==> config.mk <==
export PLATFORM = asap7
export DESIGN_NAME = key_cursor_ctrl
export DESIGN_NICKNAME = d
export VERILOG_FILES = /design/src/rtl/key_cursor_ctrl.sv
export SDC_FILE = /design/constraint.sdc
export NUM_CORES = 1
export LEC_CHECK = 0
export BUFFER_PORTS_ARGS = -buffer_cell BUFx3_ASAP7_75t_R
export CAP_MARGIN = 30
export CORE_UTILIZATION = 60
export CORNER = WC
export CTS_CLUSTER_SIZE = 14
export DETAILED_ROUTE_END_ITERATION = 7
export PLACE_DENSITY = 0.87
export SYNTH_ARGS = -nofsm -noshare
export SYNTH_HDL_FRONTEND = slang
export SYNTH_SLANG_ARGS = --single-unit
export TNS_END_PERCENT = 30
==> constraint.sdc <==
# times in ps, capacitances in fF
create_clock -name clk_in -period 1010 [get_ports clk_in]
set_input_delay 0 -clock clk_in [delete_from_list [all_inputs] [get_ports clk_in]]
set_output_delay 0 -clock clk_in [all_outputs]
set_load 1 [all_outputs]
==> src/rtl/key_cursor_ctrl.sv <==
// Keypad cursor controller: debounces five active-low buttons, walks a COLS x ROWS
// cursor with wrap-around and hold-to-repeat, and strobes the selected key code on ok.
module key_cursor_ctrl #(
  parameter int unsigned DEB_CYCLES    = 500000,
  parameter int unsigned REPEAT_DELAY  = 25000000,
  parameter int unsigned REPEAT_PERIOD = 5000000,
  parameter int unsigned COLS          = 3,
  parameter int unsigned ROWS          = 4
) (
  input  logic       clk_in,
  input  logic       sys_rst_n,
  input  logic       key_up_n,
  input  logic       key_down_n,
  input  logic       key_left_n,
  input  logic       key_right_n,
  input  logic       key_ok_n,
  output logic [3:0] cursor_x,
  output logic [3:0] cursor_y,
  output logic [7:0] key_code,
  output logic       key_valid
);

  localparam int unsigned DW    = (DEB_CYCLES > 1) ? $clog2(DEB_CYCLES) : 1;
  localparam int unsigned RMAX  = (REPEAT_DELAY > REPEAT_PERIOD) ? REPEAT_DELAY : REPEAT_PERIOD;
  localparam int unsigned RW    = (RMAX > 1) ? $clog2(RMAX) : 1;
  localparam int unsigned K_OK  = 4;

  typedef enum logic [1:0] {DIR_UP, DIR_DOWN, DIR_LEFT, DIR_RIGHT} dir_t;
  typedef enum logic [1:0] {IDLE, HOLD, REPT} rep_state_t;

  logic [4:0]          raw_n;
  logic [4:0]          sync1, sync2;
  logic [4:0]          pressed;
  logic [4:0]          deb;
  logic [4:0][DW-1:0]  deb_cnt;
  logic [4:0]          press_ev;

  rep_state_t          state;
  dir_t                lat_dir;
  logic [RW-1:0]       rcnt;

  logic                press_any;
  dir_t                press_dir;
  logic                lat_held;
  logic                rep_step;
  logic                move_en;
  dir_t                move_dir;
  logic [7:0]          sel_code;

  assign raw_n   = {key_ok_n, key_right_n, key_left_n, key_down_n, key_up_n};
  assign pressed = ~sync2;

  always_ff @(posedge clk_in or negedge sys_rst_n) begin
    if (!sys_rst_n) begin
      sync1    <= '1;
      sync2    <= '1;
      deb      <= '0;
      deb_cnt  <= '0;
      press_ev <= '0;
    end else begin
      sync1    <= raw_n;
      sync2    <= sync1;
      press_ev <= '0;
      for (int unsigned i = 0; i < 5; i++) begin
        if (pressed[i] == deb[i]) begin
          deb_cnt[i] <= '0;
        end else if (deb_cnt[i] == DW'(DEB_CYCLES - 1)) begin
          deb[i]      <= ~deb[i];
          deb_cnt[i]  <= '0;
          press_ev[i] <= ~deb[i];
        end else begin
          deb_cnt[i] <= deb_cnt[i] + 1'b1;
        end
      end
    end
  end

  // Fixed priority up > down > left > right; losers in the same cycle are dropped.
  always_comb begin
    press_any = |press_ev[3:0];
    press_dir = DIR_RIGHT;
    if (press_ev[0])      press_dir = DIR_UP;
    else if (press_ev[1]) press_dir = DIR_DOWN;
    else if (press_ev[2]) press_dir = DIR_LEFT;
    lat_held = deb[lat_dir];
    rep_step = lat_held &&
               (((state == HOLD) && (rcnt == RW'(REPEAT_DELAY - 1))) ||
                ((state == REPT) && (rcnt == RW'(REPEAT_PERIOD - 1))));
    move_en  = press_any || rep_step;
    move_dir = press_any ? press_dir : lat_dir;
  end

  always_comb begin
    sel_code = 8'h00;
    case ({cursor_y, cursor_x})
      8'h00: sel_code = 8'h31;
      8'h01: sel_code = 8'h32;
      8'h02: sel_code = 8'h33;
      8'h10: sel_code = 8'h34;
      8'h11: sel_code = 8'h35;
      8'h12: sel_code = 8'h36;
      8'h20: sel_code = 8'h37;
      8'h21: sel_code = 8'h38;
      8'h22: sel_code = 8'h39;
      8'h30: sel_code = 8'h2B;
      8'h31: sel_code = 8'h30;
      8'h32: sel_code = 8'h3D;
      default: sel_code = 8'h00;
    endcase
  end

  always_ff @(posedge clk_in or negedge sys_rst_n) begin
    if (!sys_rst_n) begin
      cursor_x  <= '0;
      cursor_y  <= '0;
      key_code  <= '0;
      key_valid <= 1'b0;
      state     <= IDLE;
      lat_dir   <= DIR_UP;
      rcnt      <= '0;
    end else begin
      key_valid <= press_ev[K_OK];
      if (press_ev[K_OK]) key_code <= sel_code;

      if (move_en) begin
        case (move_dir)
          DIR_UP:    cursor_y <= (cursor_y == '0) ? 4'(ROWS - 1) : cursor_y - 1'b1;
          DIR_DOWN:  cursor_y <= (cursor_y == 4'(ROWS - 1)) ? '0 : cursor_y + 1'b1;
          DIR_LEFT:  cursor_x <= (cursor_x == '0) ? 4'(COLS - 1) : cursor_x - 1'b1;
          default:   cursor_x <= (cursor_x == 4'(COLS - 1)) ? '0 : cursor_x + 1'b1;
        endcase
      end

      // A fresh press always restarts the hold timer; release beats a due step.
      if (press_any) begin
        lat_dir <= press_dir;
        rcnt    <= '0;
        state   <= HOLD;
      end else begin
        case (state)
          HOLD, REPT: begin
            if (!lat_held) begin
              state <= IDLE;
              rcnt  <= '0;
            end else if (rep_step) begin
              state <= REPT;
              rcnt  <= '0;
            end else begin
              rcnt <= rcnt + 1'b1;
            end
          end
          default: begin
            state <= IDLE;
            rcnt  <= '0;
          end
        endcase
      end
    end
  end

endmodule
# Yosys cells after proc, flatten, opt, wreduce, memory -nomap -nowiden
# Index checks and enable logic that the tools add are counted.
[word_totals]
inputBits = 7
out_inout_bits = 17
wordCells = 134
register_bits = 161
[op_classes]
reduce_logical = 20
bitwise = 12
eq_ne = 30
magnitude_cmp = 1
mux = 41
n_addsub = 10
[ops]
columns = ["operator", "n"]
rows = [
  ["19-bit 2-to-1 mux", 10],
  ["25-bit 2-to-1 mux", 4],
  ["19-bit by 1-bit adder with 19-bit output, second input constant", 5],
  ["19-bit == test, second input constant", 5],
  ["6-bit one-hot mux with 12 select lines", 1],
  ["8-bit by 6-bit == test with 1-bit output, second input constant", 6],
  ["25-bit by 1-bit adder with 25-bit output, second input constant", 1],
  ["25-bit by 23-bit == test with 1-bit output, second input constant", 1],
  ["25-bit == test, second input constant", 1],
  ["8-bit by 5-bit == test with 1-bit output, second input constant", 3],
  ["4-bit 2-to-1 mux", 4],
  ["4-bit one-hot mux with 2 select lines", 2],
  ["2-bit 2-to-1 mux", 7],
  ["2-bit AND reduction", 7],
  ["1-bit 2-to-1 mux", 12],
  ["1-bit NOT", 11],
  ["4-bit by 1-bit adder with 4-bit output, second input constant", 2],
  ["4-bit by 2-bit == test with 1-bit output, second input constant", 2],
  ["8-bit by 1-bit == test with 1-bit output, second input constant", 1],
  ["8-bit by 2-bit == test with 1-bit output, second input constant", 1],
  ["4-bit logical NOT", 2],
  ["8-bit logical NOT", 1],
  ["4-bit by 1-bit subtractor with 4-bit output, second input constant", 2],
  ["1-bit == test", 5],
  ["12 further kinds", 18],
]

# Logic depth before layout (Yosys ltp)
# Gate-level depths: netlist (run 1).
[depth]
word_depth = 8
depth_mapped = 9
mapped_depth_nobuf = 7

# Least setup slack after synthesis (run 1)
# OpenSTA, ideal clock, no wires.
[synth_path]
path_type = "reg-to-reg"
from = "register deb_cnt[19] (netlist bit)"
to = "register deb_cnt[37] (netlist bit)"
path_buffers = 0
path_slack_ps = 407.5
stages_incl_launch_ff = 7
arrival_time_ps = 569.2
t_required_ps = 976.8
cell_sequence = "DFFASRHQNx1 -> OR5x2 -> OR5x2 -> OR4x2 -> OR5x1 -> XOR2x2 -> AND2x4"
[synth_between]
elab_chain_len = 3
word_cells_on_any_way = 4
classes_between = "add/sub: 1; eq/ne: 1; mux: 2"
[synth_lines]
columns = ["item", "line", "source"]
rows = [
  ["from (decl)", "35", "logic [4:0][DW-1:0] deb_cnt;"],
  ["from (signal, indexed assignment)", "72", "deb_cnt[i] <= deb_cnt[i] + 1'b1;"],
  ["19-bit by 1-bit adder with 19-bit output or 19-bit == test (tied branches)", "72, 67", ""],
  ["19-bit 2-to-1 mux (*)", "67", "end else if (deb_cnt[i] == DW'(DEB_CYCLES - 1)) begin"],
  ["19-bit 2-to-1 mux (*)", "65", "if (pressed[i] == deb[i]) begin"],
]
# Mark *: on every way between the ends. The rest lies on a longest branch, timed or not.
# A chain may end at the register's enable or synchronous reset.

# Worst setup path in the final report (run 1)
# Same ends and word-level chain as after synthesis.

==> results.json, run 1 <==
{
  "io_buffers": 21,
  "dieArea_um2": 253,
  "critPathKind": "reg2reg",
  "firstDrtPassIters": 4,
  "yosys_most_used_dff": "DFFASRHQNx1",
  "rsz0062_at_grt": "no",
  "period_share": 0.623,
  "p_per_area_mw_per_mm2": 1700,
  "core_um2": 191,
  "first_iter_violations": 233,
  "drc_errors": 0,
  "finalSetupTns_ps": 0,
  "stdcell_count": 1081,
  "yosysMostFrequentCell": "DFFASRHQNx1",
  "yosysTopAreaCell": "DFFASRHQNx1",
  "crit_path_frequent_cell": "OR5x2",
  "layout_min_cycle_time_ps": 629,
  "startpoint_type": "register",
  "status": "finished with violations",
  "slowest_delay_ps": 115,
  "synth-seq-area-share": 0.519,
  "dp_hpwl_um": 1220,
  "r2r-end": "deb_cnt[37]",
  "via_per_inst": 6.89,
  "crit_family": "simple AND/OR/NAND/NOR gates",
  "root_buffer": "BUFx4",
  "cts_setup_buffers": 0,
  "hold_viol": 5,
  "place_congestion": 0.577,
  "diodes": 0,
  "num_vias": 7444,
  "yosysTopAreaCellShare": 0.519,
  "dpl.cell_count": 1016,
  "track_usage": 0.0898,
  "io_pins": 24,
  "crit_chain": "OR5x2 -> OR5x2 -> OR4x2 -> OR5x1 -> XOR2x2 -> AND2x4",
  "ant_nets": 0,
  "cts_buffer_depth": 2,
  "leakage_uw": 1.37,
  "reg2reg_depth": 6,
  "drv_slew": 0,
  "rows": 51,
  "r2r_slack_ps": 381,
  "synth_area_um2": 116,
  "cp-end-kind": "register",
  "ys_ff_latch": 159,
  "final_nets": 975,
  "hold_buffers": 34,
  "tightest_slew_ps": 230,
  "finalSetupViolations": 0,
  "clk_pin_slew_ps": 24,
  "grt_max_degree": 86,
  "relSlewSlack": 0.281,
  "skew_ps": 11.8,
  "cts_tree": "built",
  "crit_path_start": "deb_cnt[19]",
  "synth.area.top_cells": "DFFASRHQNx1, AND3x1, NAND2x1",
  "start_util": 0.608,
  "maxCapViolations": 0,
  "hold_path_class": "in2async",
  "violations": "hold timing",
  "ys_warn_count": 1,
  "drt_wl_total_um": 1770,
  "die_y_um": 15.9,
  "synth_commonest_cells": "DFFASRHQNx1, AND3x1, NAND2x1, INVx1, OR3x1",
  "reg2reg_from": "deb_cnt[19]",
  "timing.hold.ws_ps": -3.05,
  "grt_pass1_wl_um": 3040,
  "drt-wirelength-per-cell_um": 1.64,
  "h-tree-depth": 4,
  "crit_buf_inv": 0,
  "grt_pass1_vias": 6901,
  "clock_latency_ps": 127,
  "cp.arrival_ps": 723,
  "path_max_fanout": 6,
  "cts_sinks": 159,
  "cts_buffers": 17,
  "grt.overflow.total": 0,
  "crit_cells": 6,
  "synthArstFlopShare": 1.00,
  "die_x_um": 15.9,
  "critPathSlowestCell": "DFFASRHQNx1",
  "max-vdd-ir-drop_v": 0.000983,
  "synthDistinctLibCells": 36,
  "area_growth_pct": 15.3,
  "synth_area_per_cell_um2": 0.153,
  "drive_gt1_frac": 0.228,
  "required_ps": 1103,
  "netlist_instances": 758,
  "max_freq_mhz": 1590
}
## cell type report
class	instances	area (um^2)
Tie cell	161	7.04
Fill cell	958	57.2
Clock inverter	7	0.627
Sequential cell	159	60.3
Tap cell	102	2.97
Timing Repair Buffer	57	4.67
Multi-Input combinational cell	516	51.5
Inverter	56	2.45
Clock buffer	23	4.37
## power breakdown
part           internal (uW)  switching, uW  leakage (uW)
clock network           72.4           53.9        0.0991
logic                   4.49           8.84         0.979
registers               84.7           1.75         0.296
## worst min-delay path: cells and delay by family
family | cells | cell delay [ps]
buf+inv | 6 | 170
## registers in the layout (all words and copies together), names as in the netlist
register and flops:
key_code 6, deb 5, state 2, sync2 5
lat_dir 2, cursor_y 4, rcnt 25, deb_cnt 95
key_valid 1, press_ev 5, sync1 5, cursor_x 4
## per-layer routing
layer	up-vias	wire length (um)	track usage
M1	2875	-	-
M2	4174	688	0.216
M3	372	903	0.180
M4	23	151	0.0252
M5	0	24	0.0208
M6	0	0	0
M7	-	0	0
## worst max path at each step
stage / slack [ps] / to
after CTS: 385 / deb_cnt[37]
after global placement: 399 / deb_cnt[37]
after detailed placement: 391 / deb_cnt[37]
after floorplan: 408 / deb_cnt[37]
after global routing: 372 / deb_cnt[37]
final: 381 / deb_cnt[37]
## through the flow
step	power (uW)	utilization	area [um^2]	setup slack, ps
after CTS	228	0.700	134	385
after global routing	235	0.701	134	372
after global placement	101	0.661	126	399
after floorplan	97.2	-	123	408
final	227	0.701	134	381
after detailed placement	101	0.661	126	391
## cells by family (layout without fill, tap and decap cells)
logic type,after synthesis,count (layout),synth area share
buffers and inverters,81,143,0.0370
and+or+nand+nor,405,405,0.318
AOI/OAI and AO/OA,75,75,0.0758
DFF,159,159,0.519
xor gates and xnor gates,36,36,0.0497
other,2,161,0.000753
## cells in the final DEF (no fill, tap or decap), drive strengths merged, types with 10 or more instances in the layout
| cell type | instances |
|---|---|
| DFFASRHQN | 159 |
| TIEHI | 159 |
| AND3 | 121 |
| NAND2 | 85 |
| BUF | 80 |
| INV | 63 |
| OR3 | 48 |
| AND2 | 37 |
| OR2 | 32 |
| OAI21 | 24 |
| XOR2 | 22 |
| AND4 | 21 |
| OR4 | 21 |
| OR5 | 19 |
| NOR2 | 17 |
| AO21 | 17 |
| XNOR2 | 14 |
| OA211 | 11 |
| OA21 | 10 |
(Power assumes the default switching activity.)
==> run 2, diff against run 1 <==
Settings changed: ABC_AREA from default to 1.
Clock period 1010 ps to 610 ps, I/O delays scaled along.
==> run 2 against run 1 <==
The run now ends clean. Fmax increased by 29%. Final cell count increased by 23%. Clock skew decreased by 2.1 ps. Combinational power increased by 71%. Largest power group unchanged.
==> results.json, run 2 <==
{
  "yosys_most_used_dff": "DFFASRHQNx1",
  "grt.overflow.total": 0,
  "cts_setup_buffers": 0,
  "netlist_instances": 982,
  "layout_common_cells": "DFFASRHQNx1, TIEHIx1, INVx1, NAND2x1, NOR2x1",
  "tightest_slew_ps": 193,
  "finalSetupViolations": 0,
  "required_ps": 702,
  "cts_tree": "built",
  "grt_max_degree": 78,
  "stdcell_area_um2": 155,
  "root_buffer": "BUFx4",
  "drc_errors": 0,
  "startpoint_type": "register",
  "m2Wirelength_um": 799,
  "dpl-instance-area_um2": 147,
  "maxCapViolations": 0,
  "p_per_area_mw_per_mm2": 2470,
  "drive_gt1_frac": 0.207,
  "skew_ps": 9.75,
  "hold_path_class": "in2async",
  "synth-seq-area-share": 0.443,
  "seqCellArea_um2": 60.3,
  "grt_pass1_vias": 8182,
  "dieArea_um2": 291,
  "period_share": 0.803,
  "io_pins": 24,
  "first_iter_violations": 280,
  "clock_latency_ps": 127,
  "status": "finished clean",
  "critPathSlowestCell": "DFFASRHQNx1",
  "max-vdd-ir-drop_v": 0.00135,
  "num_vias": 8742,
  "die_y_um": 17.1,
  "track_usage": 0.0947,
  "dp_hpwl_um": 1540,
  "diodes": 0,
  "clk_pin_slew_ps": 25,
  "multi_input_area_um2": 67.0,
  "synthDistinctLibCells": 40,
  "cts_buffer_depth": 2,
  "place_congestion": 0.568,
  "crit_path_start": "rcnt[9]",
  "reg2reg_from": "rcnt[9]",
  "start_util": 0.610,
  "yosysMostFrequentCell": "DFFASRHQNx1",
  "synth_area_um2": 136,
  "cp-end-kind": "register",
  "h-tree-depth": 4,
  "largest_reg_flops": 95,
  "rows": 55,
  "layout_min_cycle_time_ps": 490,
  "cp.arrival_ps": 581,
  "path_max_fanout": 14,
  "yosysTopAreaCellShare": 0.443,
  "via_per_inst": 6.59,
  "die_x_um": 17.1,
  "critPathKind": "reg2reg",
  "grt_pass1_wl_um": 3650,
  "finalSetupTns_ps": 0,
  "synth_area_per_cell_um2": 0.139,
  "regMostFlops": "deb_cnt",
  "ys_warn_count": 1,
  "io_buffers": 21,
  "synthArstFlopShare": 1.00,
  "endpoint": "rcnt[24]",
  "power.total_uw": 384,
  "firstDrtPassIters": 4,
  "rsz0062_at_grt": "no",
  "timing.hold.ws_ps": 9.12,
  "top_regs": "deb_cnt (95), rcnt (25), key_code (6)",
  "cts_buffers": 17,
  "synth_commonest_cells": "DFFASRHQNx1, INVx1, NAND2x1, NOR2x1, AND3x1",
  "slowest_delay_ps": 123,
  "fill_cells": 1102,
  "synth.area.top_cells": "DFFASRHQNx1, NAND2x1, NOR2x1",
  "m4_length_um": 179,
  "post-route-util": 0.698,
  "yosysTopAreaCell": "DFFASRHQNx1",
  "r2r-end": "rcnt[24]",
  "ys_ff_latch": 159,
  "hold_buffers": 35,
  "wl_m3_um": 1120,
  "final_nets": 1211,
  "drt-wirelength-per-cell_um": 1.60,
  "hold_viol": 0,
  "relSlewSlack": 0.397,
  "crit_family": "simple AND/OR/NAND/NOR gates",
  "r2r_slack_ps": 120,
  "crit_chain": "NAND2x1 -> NOR2x1 -> NAND2x2 -> NOR2x1 -> OAI21x1 -> NAND2x2 -> INVx4 -> OAI21x1 -> NOR2x2",
  "area_growth_pct": 14.3,
  "leakage_uw": 1.60,
  "drt_wl_total_um": 2120,
  "drv_slew": 0,
  "core_um2": 223,
  "ant_nets": 0,
  "reg2reg_depth": 9,
  "crit_buf_inv": 1,
  "max_freq_mhz": 2040,
  "crit_cells": 9,
  "cts_sinks": 159
}
run 2: cell count changes after synthesis, sizes merged, moves of 21 or more:
cell and delta:
AND3 -31, AOI21 +33, INV +103, NAND2 +52, NOR2 +94, OA21 +21
OR2 -26, OR3 -28
run 2: worst min-delay path by stage:
stage                         start          end  depth (start not counted)
after floorplan           sys_rst_n     sync1[0]                          0
after global placement     key_ok_n     sync1[4]                          1
after detailed placement   key_ok_n     sync1[4]                          1
after CTS                 sys_rst_n  deb_cnt[80]                          5
after global routing      sys_rst_n   deb_cnt[0]                          5
final                     sys_rst_n     state[0]                          5
run 2: metrics by stage:
stage	cells	worst slack (ps)
floorplan	1141	197
global placement	1260	136
detailed placement	1260	130
CTS	1327	124
global route	1327	108
finish	1327	120
run 2: kinds of logic after synthesis:
logic type                Yosys count  share of synthesized area
other                               2                   0.000643
DFF                               159                      0.443
xor gates and xnor gates           23                     0.0271
and+or+nand+nor                   485                      0.353
buffers and inverters             173                     0.0641
AOI/OAI and AO/OA                 140                      0.112
run 2: layout make-up:
type / instances / share of cell area
timing repair buffer: 58 / 0.0308
clock inverter: 11 / 0.0128
tap: 110 / 0.0206
sequential: 159 / 0.388
tie: 161 / 0.0453
inverter: 159 / 0.0463
clock buffer: 21 / 0.0261
multi-input combinational: 648 / 0.431
run 2: per-layer routing:
layer	vias to the layer above	part of all wire	GRT usage
M1	3430	-	-
M2	4860	0.38	0.228
M3	429	0.53	0.196
M4	23	0.084	0.0203
M5	0	0.011	0.0190
M6	0	0	0
M7	-	0	0
run 2: report_power, final:
| part | switching, uW | internal (uW) |
|---|---|---|
| clock | 101 | 117 |
| sequential | 2.12 | 140 |
| combinational | 16.2 | 6.97 |
| total | 119 | 264 |
run 2: worst reg2reg max path: cells and delay by family (launching register included):
kind / cells / stage delay (ps)
compound gates: 2 / 80
buf+inv: 1 / 59
simple gates: 6 / 195
flops: 1 / 123
==> run 3, diff against run 2 <==
Settings changed: ABC_AREA 1 to 0.
Clock period 610 ps to 470 ps, I/O delays scaled along.
==> run 3 against run 2 <==
Critical endpoint is now deb_cnt[37]. Power rose by 29%. Wire length fell by 2.2%. Clock skew fell by 0.95 ps. Non-clock buffer count rose by 138. The run now ends with setup timing unresolved. Clock-buffer cell count rose by 1. Critical path depth fell by 3. Largest power group unchanged.
==> results.json, run 3 (synthesized netlist as in run 1, its figures left out) <==
{
  "clock_latency_ps": 124,
  "power_switching_uw": 145,
  "drc_errors": 0,
  "area_growth_pct": 25.1,
  "rows": 51,
  "dp_worst_setup_slack_ps": -60.0,
  "drt-wirelength-per-cell_um": 1.70,
  "track_usage": 0.102,
  "finalSetupTns_ps": -519,
  "io_buffers": 21,
  "leakage_uw": 1.64,
  "stdcell_area_um2": 145,
  "cp.arrival_ps": 631,
  "first_iter_violations": 193,
  "cts_buffer_depth": 2,
  "dpl-instance-area_um2": 135,
  "firstDrtPassIters": 4,
  "skew_ps": 8.80,
  "root_buffer": "BUFx4",
  "clk_pin_slew_ps": 25,
  "dieArea_um2": 253,
  "tightest_slew_ps": 204,
  "grt_max_degree": 80,
  "violations": "setup timing",
  "switching_share": 0.292,
  "ant_nets": 0,
  "largest_reg_flops": 95,
  "power.total_uw": 497,
  "hold_path_class": "in2reg",
  "drt_wl_total_um": 2080,
  "place_congestion": 0.572,
  "h-tree-depth": 4,
  "pwr-share-clk": 0.559,
  "regMostFlops": "deb_cnt",
  "critPathKind": "reg2reg",
  "cp-end-kind": "register",
  "required_ps": 560,
  "cts_tree": "built",
  "slowest_delay_ps": 96,
  "num_vias": 8402,
  "via_per_inst": 6.88,
  "io_pins": 24,
  "startpoint_type": "register",
  "p_comb_frac": 0.071,
  "post-route-util": 0.760,
  "crit_path_frequent_cell": "OR5x2",
  "max_freq_mhz": 1850,
  "drv_slew": 0,
  "drive_gt1_frac": 0.329,
  "finalSetupViolations": 29,
  "grt_pass1_vias": 7597,
  "critPathSlowestCell": "DFFASRHQNx1",
  "internal_power_uw": 351,
  "final_nets": 1114,
  "top_regs": "deb_cnt (95), rcnt (25), key_code (6)",
  "path_max_fanout": 4,
  "period_share": 1.15,
  "rsz0062_at_grt": "yes",
  "p_per_area_mw_per_mm2": 3420,
  "layout_min_cycle_time_ps": 541,
  "p_seq_frac": 0.370,
  "core_um2": 191,
  "max-vdd-ir-drop_v": 0.00262,
  "hold_viol": 0,
  "start_util": 0.608,
  "die_x_um": 15.9,
  "die_y_um": 15.9,
  "diodes": 0,
  "cts_buffers": 17,
  "relSlewSlack": 0.364,
  "crit_chain": "OR5x2 -> OR5x2 -> OR4x2 -> OR5x1 -> XOR2x2 -> AND2x4",
  "dp_hpwl_um": 1410,
  "setup_slack_ps": -70.6,
  "maxCapViolations": 0,
  "status": "finished with violations",
  "layout_common_cells": "DFFASRHQNx1, TIEHIx1, BUFx2, AND3x1, NAND2x1",
  "grt.overflow.total": 0,
  "grt_pass1_wl_um": 3420,
  "cts_sinks": 159
}
==> run 3: layout make-up <==
type                            count  area [um^2]
Clock buffer                       22         4.30
Clock inverter                     10        0.919
Fill cell                         819         45.8
Inverter                           56         2.45
Multi-Input combinational cell    516         51.9
Sequential cell                   159         60.3
Tap cell                          102         2.97
Tie cell                          161         7.04
Timing Repair Buffer              196         15.5
==> run 3: what timing repair did <==
| action | CTS | global route |
|---|---|---|
| endpoints found under the hold margin | 84 | 1 |
| pin swaps | 24 | 27 |
| hold buffers | 31 | 1 |
| setup buffers | 8 | 11 |
| gates cloned | 0 | 1 |
| endpoints found under the setup margin | 44 | 54 |
==> run 3: worst paths after layout <==
kind | from | endpoint | slack, ps | cells past startpoint
hold reg to reg | sync1[0] | sync2[0] | 66 | 1
max in group asynchronous | sys_rst_n | sync2[4] | 298 | 6
setup reg to reg | deb_cnt[21] | deb_cnt[37] | -71 | 6
setup / recovery | deb_cnt[21] | deb_cnt[37] | -71 | 6
hold / removal | key_down_n | sync1[1] | 7 | 6
min in group asynchronous | sys_rst_n | deb_cnt[86] | 22 | 6
==> run 3: per-stage QoR <==
stage | hold slack, ps | cells
after global routing | 1.11 | 1222
after CTS | 0.627 | 1210
after floorplan | -42.8 | 917
after global placement | 4.68 | 1139
final | 6.60 | 1222
after detailed placement | 4.76 | 1139
==> run 3: metal layers <==
metal,track usage,vias to the layer above,wire length (um)
M1,-,3155,-
M2,0.240,4650,715
M3,0.218,569,1120
M4,0.0175,28,209
M5,0.0236,0,31
M6,0,0,0
M7,0,-,0
==> run 3: power groups by stage <==
stage	Combinational (uW)	Sequential [uW]	Clock (uW)
final	35.4	184	278
after global routing	37.8	184	290
after CTS	34.2	184	280
after detailed placement	30.1	188	0
after global placement	29.7	188	0
after floorplan	17.6	190	0
==> run 3: critical path, delay by kind of cell (launching register included) <==
kind          cells  cell delay, ps
xor+xnor          1              55
flops             1              96
simple gates      5             355
